### src/rtl/muladd_pkg.sv
// Shared arithmetic definitions for the sequential multiply-accumulate unit.
// Holds the common operand width (matched with the divider) and the FSM state type.
package muladd_pkg;

  // Operand width shared with the sequential divider.
  localparam int unsigned W = 8;

  // Result / accumulator width.
  localparam int unsigned ACC_W = 2 * W;

  // Iteration counter width, wide enough to hold 0..W.
  localparam int unsigned CNT_W = $clog2(W + 1);

  typedef enum logic {
    IDLE = 1'b0,
    RUN  = 1'b1
  } state_e;

endpackage : muladd_pkg

### src/rtl/muladd.sv
// Sequential shift-add multiply-accumulate: p = a*b + c, one multiplier bit per clock.
// Closes the loop on divider results (quotient*divisor + remainder = dividend).
//
// Ports:
//   clk    - rising-edge clock
//   reset  - synchronous active-high reset
//   start  - request, sampled only while ready=1
//   a      - multiplicand (W bits)
//   b      - multiplier (W bits)
//   c      - addend, zero-extended (W bits)
//   p      - result a*b+c (2W bits), valid while ready=1
//   ready  - 1 = idle with p holding the last result, 0 = computing
module muladd
  import muladd_pkg::*;
(
  input  logic             clk,
  input  logic             reset,
  input  logic             start,
  input  logic [W-1:0]     a,
  input  logic [W-1:0]     b,
  input  logic [W-1:0]     c,
  output logic [ACC_W-1:0] p,
  output logic             ready
);

  state_e             state_q, state_d;
  logic [W-1:0]       a_q, a_d;
  logic [W-1:0]       b_q, b_d;
  logic [ACC_W-1:0]   acc_q, acc_d;
  logic [CNT_W-1:0]   cnt_q, cnt_d;
  logic [ACC_W-1:0]   p_q, p_d;
  logic               ready_q, ready_d;

  logic [ACC_W-1:0]   addend;
  logic [ACC_W-1:0]   acc_sum;

  // One partial product per RUN cycle; b_q is shifted so bit 0 is always the current bit.
  always_comb begin
    addend  = b_q[0] ? (ACC_W'(a_q) << cnt_q) : '0;
    acc_sum = acc_q + addend;
  end

  // State and datapath registers.
  always_ff @(posedge clk) begin
    if (reset) begin
      state_q <= IDLE;
      a_q     <= '0;
      b_q     <= '0;
      acc_q   <= '0;
      cnt_q   <= '0;
      p_q     <= '0;
      ready_q <= 1'b1;
    end else begin
      state_q <= state_d;
      a_q     <= a_d;
      b_q     <= b_d;
      acc_q   <= acc_d;
      cnt_q   <= cnt_d;
      p_q     <= p_d;
      ready_q <= ready_d;
    end
  end

  // Next-state and datapath control.
  always_comb begin
    state_d = state_q;
    a_d     = a_q;
    b_d     = b_q;
    acc_d   = acc_q;
    cnt_d   = cnt_q;
    p_d     = p_q;
    ready_d = ready_q;

    unique case (state_q)
      IDLE: begin
        if (start) begin
          a_d     = a;
          b_d     = b;
          acc_d   = ACC_W'(c);
          cnt_d   = '0;
          state_d = RUN;
          ready_d = 1'b0;
        end
      end
      RUN: begin
        acc_d = acc_sum;
        b_d   = b_q >> 1;
        cnt_d = cnt_q + CNT_W'(1);
        // p is only written here, so it never shows a partial sum.
        if (cnt_q == CNT_W'(W - 1)) begin
          p_d     = acc_sum;
          state_d = IDLE;
          ready_d = 1'b1;
        end
      end
      default: begin
        state_d = IDLE;
        ready_d = 1'b1;
      end
    endcase
  end

  assign p     = p_q;
  assign ready = ready_q;

endmodule : muladd

### config.mk
export PLATFORM = ihp-sg13g2
export DESIGN_NAME = muladd
export DESIGN_NICKNAME = d
export VERILOG_FILES = /design/src/rtl/muladd_pkg.sv /design/src/rtl/muladd.sv
export SDC_FILE = /design/constraint.sdc
export NUM_CORES = 1
export LEC_CHECK = 0
export ABC_AREA = 0
export BUFFER_PORTS_ARGS = -buffer_cell sg13g2_buf_2
export CAP_MARGIN = 5
export CORE_ASPECT_RATIO = 1.2
export CORE_MARGIN = 25
export CORE_UTILIZATION = 55
export CTS_BUF_LIST = sg13g2_buf_4
export DETAILED_ROUTE_END_ITERATION = 8
export PLACE_DENSITY = 0.79
export SLEW_MARGIN = 5
export SYNTH_ARGS = -nofsm -noshare
export SYNTH_HDL_FRONTEND = slang
export SYNTH_SLANG_ARGS = --single-unit
### constraint.sdc
create_clock -name clk -period 2 [get_ports clk]
set_input_delay 0.1 -clock clk [delete_from_list [all_inputs] [get_ports clk]]
set_output_delay 0.1 -clock clk [all_outputs]
set_load 0.01 [all_outputs]
### ihp-sg13g2_excerpts/config.mk
# Some lines of ihp-sg13g2/config.mk
# A value set with ?= is a default, which the design's own settings replace.
export DONT_USE_CELLS += \
sg13g2_lgcp_1 \
sg13g2_sighold \
sg13g2_slgcp_1 \
sg13g2_dfrbp_2
export IO_PLACER_V ?= Metal2
export IO_PLACER_H ?= Metal3
export CORE_MARGIN ?= 17.5
export PLACE_DENSITY ?= 0.65
export MIN_ROUTING_LAYER    ?= Metal2
export MAX_ROUTING_LAYER    ?= Metal5
### ihp-sg13g2_excerpts/tech.lef
# Some lines of ihp-sg13g2/lef/sg13g2_tech.lef
LAYER Metal1
  TYPE ROUTING ;
  DIRECTION HORIZONTAL ;
  PITCH 0.42 ;
  WIDTH 0.16 ;
END Metal1
LAYER Metal2
  TYPE ROUTING ;
  DIRECTION VERTICAL ;
  PITCH 0.48 ;
  WIDTH 0.20 ;
END Metal2
LAYER Metal3
  TYPE ROUTING ;
  DIRECTION HORIZONTAL ;
  PITCH 0.42 ;
  WIDTH 0.20 ;
END Metal3
LAYER Metal4
  TYPE ROUTING ;
  DIRECTION VERTICAL ;
  PITCH 0.48 ;
  WIDTH 0.20 ;
END Metal4
LAYER Metal5
  TYPE ROUTING ;
  DIRECTION HORIZONTAL ;
  PITCH 0.42 ;
  WIDTH 0.20 ;
END Metal5
# Some lines of ihp-sg13g2/lef/sg13g2_stdcell.lef
SITE CoreSite
  CLASS CORE ;
  SIZE 0.48 BY 3.78 ;
END CoreSite
### ihp-sg13g2_excerpts/setRC.tcl
# Some lines of ihp-sg13g2/setRC.tcl
# Resistance in kohm and capacitance in pF, per um of wire. Final timing uses extracted values instead.
set_layer_rc -layer Metal2 -resistance 2.53519E-03 -capacitance 1.69121E-04
set_layer_rc -layer Metal3 -resistance 1.54329E-03 -capacitance 1.82832E-04
set_layer_rc -layer Metal4 -resistance 6.31424E-04 -capacitance 1.66454E-04
set_layer_rc -layer Metal5 -resistance 6.84051E-04 -capacitance 8.57431E-05
set_wire_rc -signal -resistance 2.07259E-03 -capacitance 1.73072E-04
set_wire_rc -clock -resistance 2.48603E-03 -capacitance 1.44812E-04
### ihp-sg13g2_excerpts/cells.lib
/* An excerpt, not the whole library; the values are those that the flow read. It holds, for a
   selection of cell families, the type with the most instances after synthesis (run 1). It also
   covers part of the worst setup path after synthesis (run 1). Some of that path's arcs have their
   delay table, with only the index points near the path's slews and loads. Of an arc's conditions,
   only those that set its delay on the path are kept. The other tables are samples, cut to their
   first index points. Everything else is left out. */
/* ihp-sg13g2/lib/sg13g2_stdcell_typ_1p20V_25C.lib */
library (sg13g2_stdcell_typ_1p20V_25C) {
  delay_model : table_lookup;
  capacitive_load_unit (1,pf);
  leakage_power_unit : "1pW";
  time_unit : "1ns";
  voltage_unit : "1V";
  nom_temperature : 25;
  nom_voltage : 1.2;
  operating_conditions (sg13g2_stdcell_typ_1p20V_25C) {
    process : 1;
    temperature : 25;
    voltage : 1.2;
  }
  lu_table_template (TIMING_DELAY_7x7ds1) {
    variable_1 : input_net_transition;
    variable_2 : total_output_net_capacitance;
  }
  power_lut_template (passive_POWER_7x1ds1) {
    variable_1 : input_transition_time;
  }
  cell (sg13g2_a21oi_1) {
    area : 9.072;
    cell_leakage_power : 114.477;
    pin (Y) {
      direction : "output";
      function : "!((A1*A2)+B1)";
    }
    pin (A1) {
      direction : "input";
      capacitance : 0.00301392;
    }
    pin (A2) {
      direction : "input";
      capacitance : 0.00304949;
    }
    pin (B1) {
      direction : "input";
      capacitance : 0.00287829;
    }
  }
  cell (sg13g2_a221oi_1) {
    area : 14.5152;
    pin (Y) {
      direction : "output";
      function : "!((A1*A2)+(B1*B2)+C1)";
      timing () {
        related_pin : "A2";
        timing_sense : negative_unate;
        timing_type : combinational;
        when : "(A1 * B1 * !B2 * !C1)";
        cell_rise (TIMING_DELAY_7x7ds1) {
          index_1 ("0.0186, 0.0966, 0.174");
          index_2 ("0.001, 0.0234");
          values ( \
            "0.118621, 0.318279", \
            "0.148888, 0.349803", \
            "0.16945, 0.373222" \
          );
        }
      }
    }
    pin (A1) {
      direction : "input";
      capacitance : 0.00296655;
    }
    pin (A2) {
      direction : "input";
      capacitance : 0.00300247;
    }
    pin (B1) {
      direction : "input";
      capacitance : 0.00292453;
    }
    pin (B2) {
      direction : "input";
      capacitance : 0.00302059;
    }
    pin (C1) {
      direction : "input";
      capacitance : 0.0028559;
    }
  }
  cell (sg13g2_buf_4) {
    area : 14.5152;
    pin (X) {
      direction : "output";
      function : "A";
      timing () {
        related_pin : "A";
        timing_sense : positive_unate;
        timing_type : combinational;
        cell_fall (TIMING_DELAY_7x7ds1) {
          index_1 ("0.0186, 0.0966");
          index_2 ("0.001, 0.0936, 0.156");
          values ( \
            "0.0624446, 0.126646, 0.162059", \
            "0.0998451, 0.165055, 0.200625" \
          );
        }
      }
    }
    pin (A) {
      direction : "input";
      capacitance : 0.00370215;
    }
  }
  cell (sg13g2_dfrbpq_1) {
    area : 48.9888;
    cell_leakage_power : 510.516;
    pin (Q) {
      direction : "output";
      function : "IQ";
    }
    pin (CLK) {
      direction : "input";
      capacitance : 0.00276968;
      internal_power () {
        rise_power (passive_POWER_7x1ds1) {
          index_1 ("0.0186, 0.0966, 0.174");
          values ( \
            "0.0110468, 0.0106605, 0.0106869" \
          );
        }
      }
    }
    pin (D) {
      direction : "input";
      capacitance : 0.00141962;
    }
    pin (RESET_B) {
      direction : "input";
      capacitance : 0.00508666;
    }
    ff (IQ,IQN) {
      clear : "RESET_B'";
      clocked_on : "CLK";
      next_state : "D";
    }
  }
  cell (sg13g2_mux2_1) {
    area : 18.144;
    pin (X) {
      direction : "output";
      function : "(!S*A0)+(S*A1)";
      timing () {
        related_pin : "A0";
        timing_sense : positive_unate;
        timing_type : combinational;
        cell_rise (TIMING_DELAY_7x7ds1) {
          index_1 ("0.0186, 0.0966");
          index_2 ("0.001, 0.0234, 0.039");
          values ( \
            "0.0777625, 0.147273, 0.190965", \
            "0.112718, 0.182556, 0.226343" \
          );
        }
      }
    }
    pin (A0) {
      direction : "input";
      capacitance : 0.00278055;
    }
    pin (A1) {
      direction : "input";
      capacitance : 0.00288461;
    }
    pin (S) {
      direction : "input";
      capacitance : 0.00505031;
    }
  }
  cell (sg13g2_nand2_1) {
    area : 7.2576;
    cell_leakage_power : 81.2456;
    pin (Y) {
      direction : "output";
      function : "!(A*B)";
    }
    pin (A) {
      direction : "input";
      capacitance : 0.00288593;
    }
    pin (B) {
      direction : "input";
      capacitance : 0.00297812;
    }
  }
  cell (sg13g2_nor2_1) {
    area : 7.2576;
    cell_leakage_power : 82.9235;
    pin (Y) {
      direction : "output";
      function : "!(A+B)";
    }
    pin (A) {
      direction : "input";
      capacitance : 0.00304068;
    }
    pin (B) {
      direction : "input";
      capacitance : 0.00291906;
    }
  }
  cell (sg13g2_o21ai_1) {
    area : 9.072;
    pin (Y) {
      direction : "output";
      function : "!((A1+A2)*B1)";
      timing () {
        related_pin : "A2";
        timing_sense : negative_unate;
        timing_type : combinational;
        cell_fall (TIMING_DELAY_7x7ds1) {
          index_1 ("0.0186, 0.0966");
          index_2 ("0.001, 0.0234, 0.039");
          values ( \
            "0.0393224, 0.133673, 0.19786", \
            "0.0625656, 0.168741, 0.233757" \
          );
        }
      }
    }
    pin (A1) {
      direction : "input";
      capacitance : 0.00337155;
    }
    pin (A2) {
      direction : "input";
      capacitance : 0.0033406;
    }
    pin (B1) {
      direction : "input";
      capacitance : 0.00320963;
    }
  }
}
==> Use of the excerpt's cells after synthesis (run 1) <==
{ "synth_cell_usage": {"columns": ["cell_type", "count", "area_um2"], "rows": [
  ["nand2_1", 88, 638.7],
  ["nor2_1", 55, 399.2],
  ["dfrbpq_1", 54, 2645.4],
  ["a21oi_1", 48, 435.5],
  ["o21ai_1", 36, 326.6],
  ["mux2_1", 16, 290.3],
  ["a221oi_1", 8, 116.1],
  ["buf_4", 4, 58.1],
  ["types not in the excerpt (31)", 220, 2402.0],
  ["all cells", 529, 7311.8]
]} }

==> Worst setup path after synthesis (run 1), arc by arc <==
OpenSTA, ideal clock, no wires.
{ "synth_launch": {"path_kind": "register -> register", "launch_clock_arrival_ns": 0.0000} }
{ "synth_arcs": {"columns": ["cell_type", "arc", "edge_in_out", "in_slew_ns", "load_cap_pF", "arc_delay_ns", "out_arrival_ns"], "rows": [
  ["dfrbpq_1", "CLK to Q", "rise to rise", 0.0000, 0.0087, 0.1698, 0.1698],
  ["buf_8", "A to X", "rise to rise", 0.0467, 0.0604, 0.0929, 0.2626],
  ["mux2_1", "S to X", "rise to fall", 0.0441, 0.0054, 0.1624, 0.4251],
  ["a22oi_1", "B1 to Y", "fall to rise", 0.0424, 0.0064, 0.0983, 0.5234],
  ["mux2_1", "A0 to X", "rise to rise", 0.0956, 0.0071, 0.1311, 0.6546],
  ["o21ai_1", "A2 to Y", "rise to fall", 0.0472, 0.0053, 0.0670, 0.7216],
  ["and2_1", "B to X", "fall to fall", 0.0521, 0.0036, 0.0834, 0.8049],
  ["buf_4", "A to X", "fall to fall", 0.0236, 0.0208, 0.0786, 0.8835],
  ["a221oi_1", "A2 to Y", "fall to rise", 0.0310, 0.0119, 0.2204, 1.1039],
  ["nand4_1", "A to Y", "rise to fall", 0.2164, 0.0027, 0.1251, 1.2290],
  ["a21o_1", "A1 to X", "fall to fall", 0.0993, 0.0078, 0.1421, 1.3711],
  ["and4_1", "D to X", "fall to fall", 0.0440, 0.0026, 0.0927, 1.4638],
  ["buf_2", "A to X", "fall to fall", 0.0253, 0.0146, 0.0825, 1.5463],
  ["nand3b_1", "A_N to Y", "fall to fall", 0.0356, 0.0027, 0.0937, 1.6400],
  ["mux2_1", "A0 to X", "fall to fall", 0.0560, 0.0027, 0.1181, 1.7581],
  ["a21o_1", "A1 to X", "fall to fall", 0.0353, 0.0030, 0.1042, 1.8623],
  ["a21oi_1", "A1 to Y", "fall to rise", 0.0280, 0.0014, 0.0524, 1.9148]
]} }
{ "synth_capture": {"t_arrival_ns": 1.9148, "t_required_ns": 1.8734, "path_slack_ns": -0.0414} }

==> results.sh, run 1 <==
export IMPL_insertion_delay_ns=0.24
export IMPL_fmax_mhz=450
export IMPL_yosys_area_top_type="dfrbpq_1"
export IMPL_cts_root_buf="buf_4"
export IMPL_die_w_um=155
export IMPL_yosysMostFrequentCell="nand2_1"
export IMPL_dp_hpwl_um=12500
export IMPL_path_clk_slew_ns=0.05
export IMPL_switching_share_pct=18.5
export IMPL_drive_above_1_share_pct=15.1
export IMPL_gp_congestion=0.496
export IMPL_syn_area_um2=7310
export IMPL_rrSetupSlack_ns=-0.22
export IMPL_num_tap_cells=0
export IMPL_drv_cap=0
export IMPL_netlist_area_leader_share_pct=36.2
export IMPL_hold_viol_final=0
export IMPL_crit_start="cnt_q[0]"
export IMPL_r2r_start="cnt_q[0]"
export IMPL_n_antenna_cell=0
export IMPL_status="complete, but fails checks"
export IMPL_grt_pass1_vias=4038
export IMPL_row_count=33
export IMPL_slew_violations=0
export IMPL_numClockSinks=54
export IMPL_ir_drop_v=0.00714
export IMPL_drt_pass1_iter_count=4
export IMPL_final_instance_count_excl_fill=754
export IMPL_crit_fanout=8
export IMPL_viasPerCell=5.72
export IMPL_drt_iter0_markers=257
export IMPL_setup_viol=17
export IMPL_p_switching_uw=404
export IMPL_ys_top_cells_by_area="dfrbpq_1 (36%), nand2_1 (8.7%), a21oi_1 (6.0%)"
export IMPL_highest_layer="Metal4"
export IMPL_violations="setup timing"
export IMPL_required_ns=2.12
export IMPL_synth_common_cells="nand2_1 (88), nor2_1 (55), dfrbpq_1 (54), a21oi_1 (48), o21ai_1 (36)"
export IMPL_critPathLaunchType="register"
export IMPL_antenna_left=0
export IMPL_numCtsBuffers=9
export IMPL_placedCellCount=705
export IMPL_ys_ff_latch=54
export IMPL_wl_metal4_um=990
export IMPL_fin_ws_ns=-0.223
export IMPL_htreeDepth=3
export IMPL_fill_cells=636
export IMPL_endpoint_kind="register"
export IMPL_yosysWarnings=1
export IMPL_p_comb_share_pct=11.1
export IMPL_avgSynthCellArea_um2=13.8
export IMPL_nets=776
export IMPL_arrival_ns=2.34
export IMPL_p_seq_share_pct=69.3
export IMPL_cp_endpoint="acc_q[12]"
export IMPL_fin_skew_ns=0.00565
export IMPL_io_buffers=43
export IMPL_p_total_uw=2180
export IMPL_drt_wirelength_per_cell_um=20.9
export IMPL_synth_cell_types=39
export IMPL_die_area_um2=27400
export IMPL_area_growth_pct=26.2
export IMPL_p_leak_uw=0.288
export IMPL_coreArea_um2=13100
export IMPL_grt_pass1_wl_um=25000
export IMPL_start_util_pct=56.0
export IMPL_seq_area_frac_synth_pct=36.2
export IMPL_cts_tree="built"
export IMPL_wl_metal3_um=6100
export IMPL_drv_fanout=0
export IMPL_crit_type="register to register"
export IMPL_finalCriticalPeriod_ns=2.22
export IMPL_synth_main_ff_cell="dfrbpq_1"
export IMPL_antenna_found_initial=0
export IMPL_reg2regPathDepth=16
export IMPL_max_slew_margin_pct=78.5
export IMPL_ctsLongestPathBuffers=2
export IMPL_grt_util_all_layers_pct=7.82
export IMPL_wirelength_um=15800
export IMPL_intPower_uw=1780
export IMPL_period_share_pct=111
export IMPL_wl_metal2_um=8690
export IMPL_grt_overflow=0
export IMPL_pwr_share_clk_pct=19.6
export IMPL_power_density_nw_per_um2=237
export IMPL_synthCells=529
export IMPL_reg2reg_to="acc_q[12]"
export IMPL_min_path_type="input pin to register"
export IMPL_chipHeight_um=176
export IMPL_grt_max_degree=9
export IMPL_ioPinCount=44
export IMPL_drc=0
export IMPL_worst_pin_slew_ns=0.539
export IMPL_rsz0062_at_grt="true"
export IMPL_num_vias=4311
export IMPL_hp_start="a[2]"
==> power by group through the flow <==
stage / registers (uW) / logic (uW) / clock network, uW
floorplan: 1530 / 157 / 0
global placement: 1530 / 215 / 0
detailed placement: 1530 / 221 / 0
CTS: 1510 / 229 / 441
global route: 1510 / 268 / 483
finish: 1510 / 242 / 427
==> critical path: stages, from the launching register on <==
cell      delay [ns]
dfrbpq_2        0.26
mux4_1          0.30
or2_1           0.15
nand3_1         0.06
a221oi_1        0.08
buf_2           0.12
o21ai_1         0.10
nand4_1         0.13
buf_4           0.11
a21oi_2         0.08
buf_8           0.10
nor3_2          0.04
nor4_2          0.13
nand4_1         0.15
buf_2           0.12
mux2_1          0.13
a21oi_2         0.06
==> layer usage <==
metal / track usage, % / up-vias
Metal5: 0 / -
Metal4: 0.167 / 0
Metal3: 10.8 / 183
Metal2: 21.6 / 1883
Metal1: - / 2245
==> through the flow <==
stage               hold WS (ns)  cell area, um^2  setup TNS (ns)  util, %  setup slack [ns]
finish                    0.0277             9230           -2.52     70.7            -0.223
global route             0.00378             9230           -5.04     70.7            -0.353
CTS                      0.00546             8960           -1.25     68.6            -0.155
detailed placement         0.267             8590           -2.05     65.8            -0.232
global placement           0.264             8590          -0.750     65.8            -0.119
floorplan                  0.206             7720         -0.0422        -           -0.0298
==> cells in the final DEF, fill, tap and decap left out, types with 14 or more instances in the layout <==
| cell type | instances |
|---|---|
| inv_1 | 24 |
| nor3_1 | 21 |
| o21ai_1 | 36 |
| a21oi_1 | 46 |
| dfrbpq_1 | 51 |
| buf_2 | 54 |
| mux2_1 | 16 |
| buf_1 | 131 |
| nand2_1 | 81 |
| xnor2_1 | 19 |
| nor2_1 | 47 |
| tiehi | 54 |
| and2_1 | 14 |
| nand3_1 | 27 |
==> final cells by class <==
type | instances | area (um^2) | share of cell area (%)
Tie cell | 54 | 392 | 4.25
Inverter | 19 | 111 | 1.20
Multi-Input combinational cell | 415 | 4250 | 46.0
Clock inverter | 7 | 38.1 | 0.413
Timing Repair Buffer | 196 | 1660 | 18.0
Clock buffer | 9 | 131 | 1.42
Sequential cell | 54 | 2650 | 28.7
==> logic make-up (layout without fill, tap and decap cells) <==
kind of cell           count (synthesis)  count (layout)  share of synthesized area [%]
XOR/XNOR                              22              22                           4.37
AND/OR/NAND/NOR                      259             259                           29.6
multiplexers                          22              22                           6.85
AO/OA/AOI/OAI                        112             112                           15.4
flip-flops                            54              54                           36.2
other                                  1              54                         0.0993
buffers and inverters                 59             231                           7.44
==> repair_timing <==
action | 4_1_cts | 5_1_grt
setup buffers | 18 | 20
gates resized for setup | 13 | 26
endpoints found under the hold margin | 0 | 4
pin swaps | 39 | 39
setup endpoints to repair | 18 | 20
hold buffers | 0 | 4
==> how the worst min path moves through the flow <==
stage                           end  slack [ns]  depth (start not counted)
final                        a_q[2]        0.03                          3
after global routing         a_q[2]       0.004                          3
after detailed placement  acc_q[13]        0.27                          2
after CTS                 acc_q[13]       0.005                          2
after floorplan              a_q[0]        0.21                          2
after global placement    acc_q[13]        0.26                          2
==> state kept, by name (all words and copies together) (netlist names) <==
| register | cells |
|---|---|
| p | 16 |
| a_q | 8 |
| b_q | 8 |
| ready | 1 |
| acc_q | 16 |
| cnt_q | 4 |
| state_q | 1 |
Power figures use the tool's default switching activity.
==> inputs of run 2 (changes only) <==
Settings changed: BUFFER_PORTS_ARGS -buffer_cell sg13g2_buf_2 to unset, DONT_BUFFER_PORTS set to 1, PLACE_DENSITY 0.79 to 0.75.
==> run 2 against run 1 <==
  * The flow finishes with violations (hold timing, setup timing)
  * Final area increased by 0.75%
  * First-iteration DRC count decreased by 6.2%
  * Utilization increased by 0.53 points
  * Register-to-register slack about the same
  * Final cell count decreased by 2.4%
  * Sequential power about the same
  * Clock power increased by 3%
  * Global-route usage increased by 0.46 points
  * Worst setup slack improved by 0.0027 ns
  * Worst hold slack got worse by 0.13 ns
  * Largest power group unchanged
  * Highest routed layer is now Metal5
==> results.sh, run 2 (same netlist as run 1, synthesis figures left out) <==
export IMPL_seq_area_um2=2650
export IMPL_grt_max_degree=52
export IMPL_cts_tree="built"
export IMPL_worst_pin_slew_ns=0.425
export IMPL_fin_ws_ns=-0.220
export IMPL_drt_iter0_markers=241
export IMPL_setup_tns_ns=-2.23
export IMPL_worstPathCellList="mux4_1 > mux2_2 > a21o_1 > o21ai_1 > nor2_1 > o21ai_1 > nand4_1 > buf_2 > a21oi_2 > buf_1 > nor2_2 > xnor2_1 > xnor2_1 > nand2_1 > a21oi_2"
export IMPL_crit_start="cnt_q[0]"
export IMPL_gp_congestion=0.492
export IMPL_fill_cells=639
export IMPL_busiest_layer="Metal2"
export IMPL_fin_skew_ns=0.0103
export IMPL_rrSetupSlack_ns=-0.22
export IMPL_p_leak_uw=0.287
export IMPL_drv_cap=0
export IMPL_violations="hold timing, setup timing"
export IMPL_mostFrequentLayoutCells="buf_1 (123), nand2_1 (86), tiehi (54)"
export IMPL_die_w_um=155
export IMPL_viasPerCell=5.83
export IMPL_drt_wirelength_per_cell_um=22.2
export IMPL_grtUsagemetal3_pct=10.9
export IMPL_grt_util_all_layers_pct=8.29
export IMPL_finalCriticalPeriod_ns=2.22
export IMPL_coreArea_um2=13100
export IMPL_critPathLaunchType="register"
export IMPL_ioPinCount=44
export IMPL_arrival_ns=2.35
export IMPL_ctsLongestPathBuffers=2
export IMPL_slew_violations=0
export IMPL_crit_fanout=8
export IMPL_min_path_type="input pin to register"
export IMPL_setup_viol=19
export IMPL_p_total_uw=2200
export IMPL_drv_fanout=0
export IMPL_hold_ws_ns=-0.102
export IMPL_cts_root_buf="buf_4"
export IMPL_rsz0062_at_grt="true"
export IMPL_period_share_pct=111
export IMPL_antenna_found_initial=0
export IMPL_row_count=33
export IMPL_cp_endpoint="p[10]"
export IMPL_fin_util_pct=71.2
export IMPL_insertion_delay_ns=0.25
export IMPL_area_growth_pct=27.2
export IMPL_metal2_usage_pct=22.9
export IMPL_reg2reg_to="p[10]"
export IMPL_dpl_cell_area_um2=8130
export IMPL_wirelength_um=16300
export IMPL_multi_input_area_um2=4240
export IMPL_fmax_mhz=450
export IMPL_start_util_pct=56.0
export IMPL_slowest_delay_ns=0.32
export IMPL_status="complete, but fails checks"
export IMPL_reg2regPathDepth=15
export IMPL_grt_overflow=0
export IMPL_max_slew_margin_pct=83.1
export IMPL_r2r_start="cnt_q[0]"
export IMPL_slowest_stage="mux4_1"
export IMPL_numClockSinks=54
export IMPL_htreeDepth=3
export IMPL_crit_type="register to register"
export IMPL_pre_cts_ws_ns=-0.255
export IMPL_antenna_left=0
export IMPL_num_tap_cells=0
export IMPL_power_density_nw_per_um2=236
export IMPL_drt_pass1_iter_count=4
export IMPL_numCtsBuffers=9
export IMPL_required_ns=2.13
export IMPL_drive_above_1_share_pct=9.92
export IMPL_num_vias=4290
export IMPL_gr_usage_metal4_pct=0.883
export IMPL_layout_commonest_cell="buf_1"
export IMPL_chipHeight_um=176
export IMPL_drc=0
export IMPL_path_clk_slew_ns=0.06
export IMPL_final_cell_area_um2=9300
export IMPL_grt_pass1_vias=4123
export IMPL_grt_pass1_wl_um=26300
export IMPL_die_area_um2=27400
export IMPL_ir_drop_v=0.00545
export IMPL_n_antenna_cell=0
export IMPL_io_buffers=0
export IMPL_nets=758
export IMPL_hold_viol_final=15
export IMPL_endpoint_kind="register"
export IMPL_dp_hpwl_um=11800
-- run 2: worst min-delay path by stage --
stage | startpoint | to | depth (start not counted)
global route | reset | acc_q[14] | 1
CTS | reset | acc_q[12] | 1
finish | reset | acc_q[14] | 1
detailed placement | reset | acc_q[14] | 1
global placement | reset | acc_q[12] | 1
floorplan | a[0] | a_q[0] | 2
-- run 2: metal layers --
metal   wire (um)  part of all wire [%]
Metal5         21                  0.13
Metal4       1410                   8.6
Metal3       6120                    38
Metal2       8760                    54
-- run 2: worst max-delay path, delay by kind of cell, from the launching register on --
family / cells / cell delay [ns]
xor+xnor: 2 / 0.31
compound gates: 5 / 0.50
simple gates: 4 / 0.31
mux: 2 / 0.49
flops: 1 / 0.25
buf+inv: 2 / 0.24
-- run 2: repair_timing --
item                                   4_1_cts  5_1_grt
setup endpoints to repair                   20       26
pin swaps                                   46       29
endpoints found under the hold margin       46       16
hold buffers                                31        1
gates resized for setup                     27       14
setup buffers                               26        9
-- run 2: area by class of cell --
cell class              instances  area share [%]
multi-input cells             415            45.6
clock inverters                 7           0.410
inverters                      19            1.23
repair buffers                178            18.6
flip-flops and latches         54            28.5
clock buffers                   9            1.40
tie cells                      54            4.21
-- run 2: power by group --
part	total (uW)	internal [uW]	switching (uW)
sequential	1510	1490	21.3
combinational	248	126	122
clock	438	177	260
-- run 2: per-stage QoR --
stage	instances	hold WS [ns]
5_1_grt	736	-0.119
3_5_place_dp	655	0.187
2_1_floorplan	582	0.206
4_1_cts	726	-0.0868
3_3_place_gp	655	0.178
6_report	736	-0.102
==> inputs of run 3 (changes only) <==
Settings changed: CAP_MARGIN 5 to 30, MAX_ROUTING_LAYER set to Metal4.
==> run 3 against run 2 <==
  * The flow still finishes with violations (hold timing, setup timing)
  * Wire length is 0.60% higher
  * Final cell count stayed put
  * Utilization hardly changed
  * Final area hardly changed
  * Largest power group unchanged
==> results.sh, run 3 (same netlist as run 1, synthesis figures left out) <==
export IMPL_status="complete, but fails checks"
export IMPL_violations="hold timing, setup timing"
export IMPL_fin_ws_ns=-0.228
export IMPL_drv_fanout=0
export IMPL_insertion_delay_ns=0.25
export IMPL_gp_congestion=0.606
export IMPL_cts_tree="built"
export IMPL_num_tap_cells=0
export IMPL_wirelength_um=16400
export IMPL_num_vias=4290
export IMPL_crit_type="register to register"
export IMPL_drc=0
export IMPL_setup_viol=17
export IMPL_drt_iter0_markers=283
export IMPL_grt_pass1_vias=4143
export IMPL_required_ns=2.13
export IMPL_htreeDepth=3
export IMPL_fin_util_pct=71.3
export IMPL_numClockSinks=54
export IMPL_grt_util_all_layers_pct=11.5
export IMPL_drt_wirelength_per_cell_um=22.3
export IMPL_coreArea_um2=13100
export IMPL_path_clk_slew_ns=0.06
export IMPL_hold_ws_ns=-0.103
export IMPL_worst_pin_slew_ns=0.434
export IMPL_drt_pass1_iter_count=4
export IMPL_fmax_mhz=449
export IMPL_grt_max_degree=52
export IMPL_nets=758
export IMPL_grt_overflow=0
export IMPL_io_buffers=0
export IMPL_rrSetupSlack_ns=-0.23
export IMPL_viasPerCell=5.83
export IMPL_p_leak_uw=0.287
export IMPL_ir_drop_v=0.00555
export IMPL_finalCriticalPeriod_ns=2.23
export IMPL_final_instance_count_excl_fill=736
export IMPL_fin_skew_ns=0.0105
export IMPL_area_growth_pct=27.2
export IMPL_start_util_pct=56.0
export IMPL_grt_pass1_wl_um=26400
export IMPL_dp_hpwl_um=11800
export IMPL_die_w_um=155
export IMPL_drive_above_1_share_pct=10.1
export IMPL_fill_cells=639
export IMPL_period_share_pct=111
export IMPL_numCtsBuffers=9
export IMPL_die_area_um2=27400
export IMPL_chipHeight_um=176
export IMPL_crit_fanout=8
export IMPL_antenna_found_initial=0
export IMPL_n_antenna_cell=0
export IMPL_pre_cts_ws_ns=-0.255
export IMPL_ioPinCount=44
export IMPL_hold_viol_final=15
export IMPL_row_count=33
export IMPL_max_slew_margin_pct=82.7
export IMPL_arrival_ns=2.36
export IMPL_endpoint_kind="register"
export IMPL_placedCellCount=655
export IMPL_layout_commonest_cell="buf_1"
export IMPL_critPathLaunchType="register"
export IMPL_drv_cap=0
export IMPL_power_density_nw_per_um2=237
export IMPL_min_path_type="input pin to register"
export IMPL_antenna_left=0
export IMPL_rsz0062_at_grt="true"
export IMPL_slew_violations=0
export IMPL_cts_root_buf="buf_4"
export IMPL_ctsLongestPathBuffers=2
export IMPL_mostFrequentLayoutCells="buf_1 (122), nand2_1 (86), tiehi (54)"
run 3: cell count changes in the layout (fill, tap and decap cells not counted):
cell	previous run	this run
buf_2	17	18
buf_1	123	122
run 3: stage by stage:
step / setup TNS, ns / power (uW) / hold WS (ns) / instance area [um^2]
floorplan: -0.0422 / 1680 / 0.206 / 7720
global placement: -1.27 / 1710 / 0.178 / 8130
detailed placement: -2.70 / 1720 / 0.187 / 8130
CTS: -1.21 / 2190 / -0.0868 / 9160
global route: -5.54 / 2280 / -0.119 / 9300
finish: -2.21 / 2200 / -0.103 / 9300
run 3: area by class of cell:
| type | instances | area [um^2] | area share (%) |
|---|---|---|---|
| Multi-Input combinational cell | 415 | 4240 | 45.6 |
| Sequential cell | 54 | 2650 | 28.5 |
| Timing Repair Buffer | 178 | 1730 | 18.7 |
| Tie cell | 54 | 392 | 4.21 |
| Clock buffer | 9 | 131 | 1.40 |
| Inverter | 19 | 114 | 1.23 |
| Clock inverter | 7 | 38.1 | 0.410 |
run 3: routing by layer:
metal	part of all wire, %	track usage [%]	wire, um	vias up
Metal5	0	-	0	-
Metal4	7.3	0.983	1200	0
Metal3	38	10.8	6160	185
Metal2	55	22.9	9040	1891
Metal1	-	-	-	2214
run 3: power by group:
group / switching [uW] / internal [uW]
logic: 122 / 126
clock network: 262 / 177
registers: 21.3 / 1490
total: 406 / 1790
run 3: what timing repair did:
item,in CTS,in global routing
gates cloned,0,0
gates resized for setup,27,15
pin swaps,46,29
setup buffers,26,9
endpoints found under the hold margin,46,16
hold buffers,31,1
endpoints found under the setup margin,20,26
run 3: critical path, stage by stage, from the launching register on:
cell      delay, ns
dfrbpq_2       0.25
mux4_1         0.32
mux2_2         0.17
a21o_1         0.14
o21ai_1        0.07
nor2_1         0.07
o21ai_1        0.05
nand4_1        0.11
buf_2          0.11
a21oi_2        0.17
buf_1          0.13
nor2_2         0.04
xnor2_1        0.17
xnor2_1        0.14
nand2_1        0.10
a21oi_2        0.08
run 3: worst paths after layout:
kind	from	endpoint	depth (start not counted)
min reg2reg	p[12]	p[12]	2
max	cnt_q[0]	p[10]	15
min	reset	acc_q[14]	1
max reg2reg	cnt_q[0]	p[10]	15
